===== src/rtl/peak_hold_pkg.sv =====
// Shared types and helpers for the multi-channel windowed peak detector.
// Magnitude rule, width helpers and the default tree node record.
package peak_hold_pkg;

  localparam int PH_MAX_W = 64;
  localparam int PH_W     = 32;
  localparam int PH_NCH   = 4;
  localparam int PH_PW    = 24;

  function automatic int chw_f(input int nch);
    return (nch > 1) ? $clog2(nch) : 1;
  endfunction

  function automatic int lvl_f(input int nch);
    return (nch > 1) ? $clog2(nch) : 0;
  endfunction

  localparam int PH_CHW = chw_f(PH_NCH);

  typedef struct packed {
    logic [PH_W-1:0]   mag;
    logic [PH_CHW-1:0] ch;
    logic [PH_PW-1:0]  pos;
  } ph_node_t;

  // x arrives sign-extended from w bits; the result always fits in w-1 bits.
  // mode 1: two's-complement abs with the most negative value clamped.
  // mode 0: legacy ones-complement fold, so -1 becomes 0.
  function automatic logic [PH_MAX_W-1:0] mag_f(input logic [PH_MAX_W-1:0] x,
                                                 input logic mode, input int w);
    logic [PH_MAX_W-1:0] lim, r;
    lim = (PH_MAX_W'(1) << (w - 1)) - PH_MAX_W'(1);
    if (!x[PH_MAX_W-1]) r = x;
    else if (mode)      r = ~x + PH_MAX_W'(1);
    else                r = ~x;
    if (r > lim) r = lim;
    return r;
  endfunction

endpackage


===== src/rtl/peak_tree.sv =====
// Registered compare-select reduction of NCH {mag, ch, pos} records.
// One register per tree level; ties keep the lower-index input.
module peak_tree import peak_hold_pkg::*; #(
  parameter int  NCH    = PH_NCH,
  parameter type node_t = ph_node_t
) (
  input  logic            clk,
  input  logic            rst,
  input  logic            in_valid,
  input  node_t [NCH-1:0] in_node,
  output logic            out_valid,
  output node_t           out_node
);
  localparam int L = lvl_f(NCH);
  localparam int P = 1 << L;

  if (L == 0) begin : g_pass
    assign out_valid = in_valid;
    assign out_node  = in_node[0];
  end else begin : g_tree
    // Heap layout: leaves at P..2P-1 (zero-padded), internal nodes 1..P-1.
    node_t [2*P-1:2] heap;
    node_t [P-1:1]   node_d, node_q;
    logic  [L-1:0]   vld_q;
    logic  [L:0]     vld_pipe;

    assign vld_pipe = {vld_q, in_valid};

    always_comb begin
      heap = '0;
      for (int i = 0; i < NCH; i++) heap[P+i] = in_node[i];
      for (int n = 2; n < P; n++)   heap[n]   = node_q[n];
      for (int n = 1; n < P; n++)
        node_d[n] = (heap[2*n+1].mag > heap[2*n].mag) ? heap[2*n+1] : heap[2*n];
    end

    always_ff @(posedge clk) begin
      if (rst) begin
        node_q <= '0;
        vld_q  <= '0;
      end else begin
        node_q <= node_d;
        vld_q  <= vld_pipe[L-1:0];
      end
    end

    assign out_valid = vld_pipe[L];
    assign out_node  = node_q[1];
  end

endmodule


===== src/rtl/peak_hold_multi.sv =====
// Multi-channel windowed peak detector: per-channel magnitude and running
// max, frozen on each ms_in rise and reduced to one {mag, ch, pos} report.
module peak_hold_multi import peak_hold_pkg::*; #(
  parameter int  W    = 32,
  parameter int  NCH  = 4,
  parameter int  PW   = 24,
  parameter int  MODE = 1,
  localparam int CHW  = chw_f(NCH)
) (
  input  logic             clk,
  input  logic             rst,
  input  logic             ms_in,
  input  logic [NCH*W-1:0] din,
  input  logic             din_valid,
  output logic [W-1:0]     max_out,
  output logic [CHW-1:0]   max_ch,
  output logic [PW-1:0]    max_pos,
  output logic             max_valid
);
  typedef struct packed {
    logic [W-1:0]   mag;
    logic [CHW-1:0] ch;
    logic [PW-1:0]  pos;
  } node_t;

  logic [NCH-1:0][W-1:0]  mag_d, mag_q;
  logic                   mag_v_q;
  logic                   ms_r1_q, ms_r2_q, close;
  logic [PW-1:0]          cnt_d, cnt_q;
  logic [NCH-1:0][W-1:0]  inner_d, inner_q;
  logic [NCH-1:0][PW-1:0] ipos_d, ipos_q;
  logic [NCH-1:0]         win;
  node_t [NCH-1:0]        hold_d, hold_q;
  logic                   hold_v_q;
  logic                   tree_v;
  node_t                  tree_node;
  node_t                  out_d, out_q;
  logic                   max_valid_q;

  assign close = ms_r1_q & ~ms_r2_q;

  always_comb begin
    for (int c = 0; c < NCH; c++)
      mag_d[c] = W'(mag_f(PH_MAX_W'($signed(din[c*W +: W])), MODE != 0, W));
  end

  // The sample sitting in stage M during close still belongs to the old window.
  always_comb begin
    cnt_d = cnt_q;
    if (close)                       cnt_d = mag_v_q ? PW'(1) : '0;
    else if (mag_v_q && cnt_q != '1) cnt_d = cnt_q + PW'(1);

    win     = '0;
    inner_d = inner_q;
    ipos_d  = ipos_q;
    hold_d  = hold_q;
    for (int c = 0; c < NCH; c++) begin
      win[c] = mag_v_q && (mag_q[c] > inner_q[c]);
      if (close) begin
        hold_d[c].mag = win[c] ? mag_q[c] : inner_q[c];
        hold_d[c].pos = win[c] ? cnt_q    : ipos_q[c];
        hold_d[c].ch  = CHW'(c);
        inner_d[c]    = '0;
        ipos_d[c]     = '0;
      end else if (win[c]) begin
        inner_d[c] = mag_q[c];
        ipos_d[c]  = cnt_q;
      end
    end
  end

  assign out_d = tree_v ? tree_node : out_q;

  always_ff @(posedge clk) begin
    if (rst) begin
      mag_q       <= '0;
      mag_v_q     <= 1'b0;
      ms_r1_q     <= 1'b0;
      ms_r2_q     <= 1'b0;
      cnt_q       <= '0;
      inner_q     <= '0;
      ipos_q      <= '0;
      hold_q      <= '0;
      hold_v_q    <= 1'b0;
      out_q       <= '0;
      max_valid_q <= 1'b0;
    end else begin
      mag_q       <= mag_d;
      mag_v_q     <= din_valid;
      ms_r1_q     <= ms_in;
      ms_r2_q     <= ms_r1_q;
      cnt_q       <= cnt_d;
      inner_q     <= inner_d;
      ipos_q      <= ipos_d;
      hold_q      <= hold_d;
      hold_v_q    <= close;
      out_q       <= out_d;
      max_valid_q <= tree_v;
    end
  end

  peak_tree #(.NCH(NCH), .node_t(node_t)) u_tree (
    .clk       (clk),
    .rst       (rst),
    .in_valid  (hold_v_q),
    .in_node   (hold_q),
    .out_valid (tree_v),
    .out_node  (tree_node)
  );

  assign max_out   = out_q.mag;
  assign max_ch    = out_q.ch;
  assign max_pos   = out_q.pos;
  assign max_valid = max_valid_q;

endmodule


===== config.mk =====
export PLATFORM = ihp-sg13g2
export DESIGN_NAME = peak_hold_multi
export DESIGN_NICKNAME = d
export VERILOG_FILES = /design/src/rtl/peak_hold_pkg.sv /design/src/rtl/peak_tree.sv /design/src/rtl/peak_hold_multi.sv
export SDC_FILE = /design/constraint.sdc
export NUM_CORES = 2
export LEC_CHECK = 0
export ABC_AREA = 1
export BUFFER_PORTS_ARGS = -buffer_cell sg13g2_buf_4
export CORE_UTILIZATION = 55
export DETAILED_ROUTE_END_ITERATION = 8
export GPL_TIMING_DRIVEN = 0
export PLACE_DENSITY = 0.78
export SYNTH_ARGS = -nofsm -noshare
export SYNTH_HDL_FRONTEND = slang
export SYNTH_HIERARCHICAL = 1
export SYNTH_SLANG_ARGS = --single-unit

===== constraint.sdc =====
create_clock -name clk -period 1.9 [get_ports clk]
set_input_delay 0.095 -clock clk [delete_from_list [all_inputs] [get_ports clk]]
set_output_delay 0.095 -clock clk [all_outputs]
set_load 0.02 [all_outputs]

* Yosys cells after proc, flatten, opt, wreduce, memory -nomap -nowiden
Index checks and enable logic that the tools add are counted.
** Word-level totals
- Output and inout bits :: 59
- Register bits :: 841
- Input bits :: 132
- Word-level logic and storage cells :: 107
** Operators by class
- $lt $le $gt $ge :: 11
- Bitwise operators :: 8
- $add $sub $neg :: 5
- Mux-type cells :: 22
- Eq/ne operators :: 1
- Reductions and logical operators :: 13
** Operators with widths (number)
- adder 64 x 1 -> 64 bit, second input constant :: 4
- greater-than comparator 64 x 31 -> 1 bit, second input constant :: 4
- 2-to-1 mux 64 bit :: 4
- NOT 64 bit :: 4
- greater-than comparator 32 bit :: 7
- 2-to-1 mux 58 bit :: 3
- 2-to-1 mux 24 bit :: 6
- 2-to-1 mux 32 bit :: 4
- 2-to-1 mux 31 bit :: 4
- adder 24 x 1 -> 24 bit, second input constant :: 1
- != test 24 bit, second input constant :: 1
- OR reduction 2 bit :: 7
- logical AND 1 bit :: 5
- NOT 1 bit :: 3
- nonzero test 2 bit :: 1
- AND 1 bit :: 1
- 2-to-1 mux 1 bit :: 1

* Longest topological paths before layout
- Depth after elaboration :: 5
- Depth in mapped cells :: 20
- Depth with buffers taken out :: 18

* Hierarchy
Netlist, hierarchy kept.
** By module, submodules not included
- peak_hold_multi :: area each 57552.8 um^2, instances 1, seq. area each 32528.6 um^2, cells each 3596
- peak_tree :: area each 20003.0 um^2, instances 1, seq. area each 8622.0 um^2, cells each 1534

* Worst setup path after synthesis
OpenSTA, ideal clock, no wires.
- Path type :: reg2reg
- Start :: reg cnt_q[1]
- End :: reg cnt_q[21]
- Setup time :: 0.123 ns
- Slack :: -0.073 ns
- Path buffers :: 5
- Required time :: 1.777 ns
- Data arrival time :: 1.850 ns
- Cell stages (with the launch flop) :: 19
- Cells stage by stage :: dfrbpq_1 > buf_8 > nand2_2 > nor3_2 > nand4_1 > nor3_2 > nand4_1 > nor3_2 > nand4_1 > buf_4 > nor3_2 > nand4_1 > buf_4 > nand2_2 > buf_8 > nand2_2 > buf_8 > nand2_1 > a21oi_2
** Between the ends
- Longest elaborated chain between the ends :: 3
- Elaborated cells between the ends (all ways) :: 6
- Those cells by class :: 1 x add/sub; 1 x eq/ne; 2 x mux; 2 x reduce/logical
** RTL lines
- start, declared :: line peak_hold_multi.sv:29 : logic [PW-1:0] cnt_d, cnt_q;
- start signal, assigned :: line peak_hold_multi.sv:92 : cnt_q <= cnt_d;
- adder 24 x 1 -> 24 bit / != test 24 bit (equally long branches) :: line peak_hold_multi.sv:51 : else if (mag_v_q && cnt_q != '1) cnt_d = cnt_q + PW'(1);
- 2-to-1 mux 24 bit / logical AND 1 bit (equally long branches) :: line peak_hold_multi.sv:51
- 2-to-1 mux 24 bit / nonzero test 2 bit (equally long branches)
Several ways; a longest one is shown, not always the timed one. The select of a mux whose other input is x is not followed.
A chain may end at the register's enable or synchronous reset.

* Final worst setup path
- Start :: in din[0]
- End :: reg mag_q[6] (netlist bit)
** Between the ends
- Longest elaborated chain between the ends :: 5
** RTL lines
- start, declared :: line peak_hold_multi.sv:13 : input logic [NCH*W-1:0] din,
- NOT 64 bit :: line peak_hold_pkg.sv:34 : else if (mode) r = ~x + PH_MAX_W'(1);
- adder 64 x 1 -> 64 bit :: line peak_hold_pkg.sv:34
- 2-to-1 mux 64 bit (*) :: line peak_hold_pkg.sv:33 : if (!x[PH_MAX_W-1]) r = x;
- greater-than comparator 64 x 31 -> 1 bit :: line peak_hold_pkg.sv:36 : if (r > lim) r = lim;
- 2-to-1 mux 31 bit (*) :: line peak_hold_pkg.sv:36
- end signal, assigned :: line peak_hold_multi.sv:88 : mag_q <= mag_d;
- end, declared :: line peak_hold_multi.sv:26 : logic [NCH-1:0][W-1:0] mag_d, mag_q;
Every way passes the cells marked *; elsewhere a longest branch is shown, timed or not.

==> qor.yml <==
status: "finished, violations left"
violations: "fanout limit, setup timing"
cts_buffers: 122
wire_per_inst_um: 28.1
tns_ns: -125.20
multi_input_area_um2: 30500
cp_top_family: "buffers and inverters"
slew_viol_final: 0
report.power.total_w: 0.0546
crit_cells: 33
path_clk_slew_ns: 0.03
hold_path_depth: 5
critical_path.max_stage_delay_ns: 0.19
synth_flop_cell: "dfrbpq_1"
r2r-end: "cnt_q[2]"
grt_max_degree: 17
ys_seq_elements: 840
clockBufferDepth: 3
htreeDepth: 4
grt_usage: 0.139
synth_top_area_cell: "dfrbpq_1"
powerDensity_nw_per_um2: 533
ant_nets: 0
ys_top_cells_by_area: "dfrbpq_1 53%, nand2_1 8.6%, nor2_1 5.6%, o21ai_1 5.6%, inv_1 4.3%"
cts_tree: "done"
first_global_vias: 37300
drv_fanout: 1
finClkSkew_ns: 0.0156
worstPathRequired_ns: 2.13
ioPinCount: 191
avgViaCountPerCell: 5.88
cpMaxStageDelayCell: "nand4_1"
ys_warn_count: 4
syn_avg_cell_area_um2: 15.1
hp-class: "in2reg"
cts_root_buf: "buf_16"
ir_drop_v: 0.0144
syn-cell-area_um2: 77600
wl_metal4_um: 20100
post-place-ws_ns: -1.29
hold_viol_final: 0
rrSetupSlack_ns: -0.50
drc_errors: 0
path_class: "in2reg"
synth.distinct_cells: 39
min-delay-start: "din[95]"
area_growth_pct: 32.1
dieArea_um2: 169000
drive_gt1_frac: 0.139
crit-reg2reg-launch: "cnt_q[1]"
gp_congestion: 0.504
port_buffers: 180
grt_overflow: 0
wirelength_um: 195000
yosysSeqAreaShare: 0.531
vias: 40900
fp.dieH_um: 411
die_width_um: 411
setup_violations: 604
dp_hpwl_um: 140000
metal2_length_um: 96200
core-area_um2: 139000
yosysTopAreaCellShare: 0.531
wl_metal3_um: 78400
cp-start-kind: "input port"
row_count: 98
fin_crit_sh: 1.28
syn_inst: 5130
r2r_cells: 18
p_leak_nw: 3090
hold_end: "mag_q[94]"
tightest_slew_ns: 0.532
grt_pass1_wl_um: 275000
worst_setup_path_end_kind: "register"
fin_nets: 7081
antenna_found_initial: 0
cp_max_fo: 3
first_iter_violations: 3311
clk-insertion-delay-late_ns: 0.36
rsz0062_at_grt: "true"
whs_ns: 0.0875
start_util: 0.558
tap-cell-count: 0
first_pass_iters: 5
worstPathArrival_ns: 2.66
fin_ws_ns: -0.526
min_period_ns: 2.43
cp_num_buf_inv: 27
regArea_um2: 41200
max_freq_mhz: 412
n_fill_cell: 5781
maxCapViolCount: 0
slew_headroom: 0.788
crit_top_cell: "buf_1"
cts.sinks: 840
## power by group
| group | internal (W) | switching (W) |
|---|---|---|
| clock network | 0.00984 | 0.00527 |
| registers | 0.0263 | 0.000597 |
| logic | 0.00586 | 0.00677 |
## per-stage QoR
stage | util | area (µm²) | std cells
CTS | 0.718 | 99700 | 6814
detailed placement | 0.635 | 88200 | 6416
global route | 0.738 | 102000 | 6954
finish | 0.738 | 102000 | 6956
global placement | 0.621 | 86300 | 6155
floorplan | - | 83700 | 5975
## registers in the layout, indices dropped and copies added (netlist names)
register             cells
inner_q                128
ms_r2_q                  1
u_tree/out_node         58
max_pos                 24
ipos_q                  96
cnt_q                   24
hold_v_q                 1
max_ch                   2
max_out                 32
max_valid                1
ms_r1_q                  1
u_tree/g_tree.heap     116
u_tree/g_tree.vld_q      2
mag_q                  128
mag_v_q                  1
hold_q                 225
## how the worst max path moves through the flow
| stage | from | end | slack (ns) |
|---|---|---|---|
| floorplan | cnt_q[1] | cnt_q[21] | -0.07 |
| global placement | inner_q[47] | hold_q[114] | -0.92 |
| detailed placement | inner_q[47] | hold_q[114] | -1.29 |
| CTS | inner_q[47] | hold_q[107] | -0.42 |
| global route | cnt_q[1] | cnt_q[2] | -0.62 |
| finish | din[0] | mag_q[6] | -0.53 |
## cell families (layout without fill, tap and decap cells)
logic type | Yosys count | after routing | share of synthesized area
compound gates | 964 | 964 | 0.121
xor+xnor | 126 | 126 | 0.0236
buf+inv | 928 | 1907 | 0.0871
flops | 840 | 840 | 0.531
other cells | 3 | 850 | 0.000281
simple gates | 2269 | 2269 | 0.238
## cell type report
class                           instances  share of cell area
Buffer                                297              0.0384
Clock buffer                          129              0.0571
Sequential cell                       840               0.402
Antenna cell                            2            0.000106
Inverter                              625              0.0347
Tie cell                              848              0.0601
Timing Repair Buffer                  856               0.110
Multi-Input combinational cell       3359               0.297
## routing by layer
| layer | global-route usage | up-vias | share of wire |
|---|---|---|---|
| Metal4 | 0.0134 | 52 | 0.10 |
| Metal3 | 0.206 | 2387 | 0.40 |
| Metal5 | 0.00158 | - | 0.0040 |
| Metal2 | 0.349 | 18600 | 0.49 |
| Metal1 | - | 19800 | - |
## cell usage after synthesis, drive strengths merged (3+ instances only)
cell type  number
and2           70
nand4          38
nand3b         51
a21o            5
and4            3
nand2b         86
buf           303
a221oi          5
a22oi          68
nor2          644
nor4           21
o21ai         480
xnor2          85
a21oi         406
nor3           67
nand2         936
dfrbpq        840
nand3         220
xor2           41
nor2b         131
inv           625
## what timing repair did
action                                  CTS  global route
endpoints found under the hold margin   127             2
pin swaps                                77           100
resized for setup                       359           242
hold buffers                            135             3
endpoints found under the setup margin  633           730
setup buffers                           136           164
## cells in the final DEF (no fill, tap or decap), drive strengths merged
cell type,count
a21o,5
a21oi,406
a221oi,5
a22oi,68
and2,70
and3,1
and4,3
antennanp,2
buf,1144
dfrbpq,840
dlygate4sd3,138
inv,625
nand2,936
nand2b,86
nand3,220
nand3b,51
nand4,38
nor2,644
nor2b,131
nor3,67
nor4,21
o21ai,480
or2,1
tiehi,840
tielo,8
xnor2,85
xor2,41
## tightest hold or removal path, cell delays in order
cell and delay (ns):
buf_1 0.09, inv_1 0.07, nor2_1 0.05, inv_1 0.04, a21oi_1 0.06
Note: power is estimated with default switching activity, not from simulation.
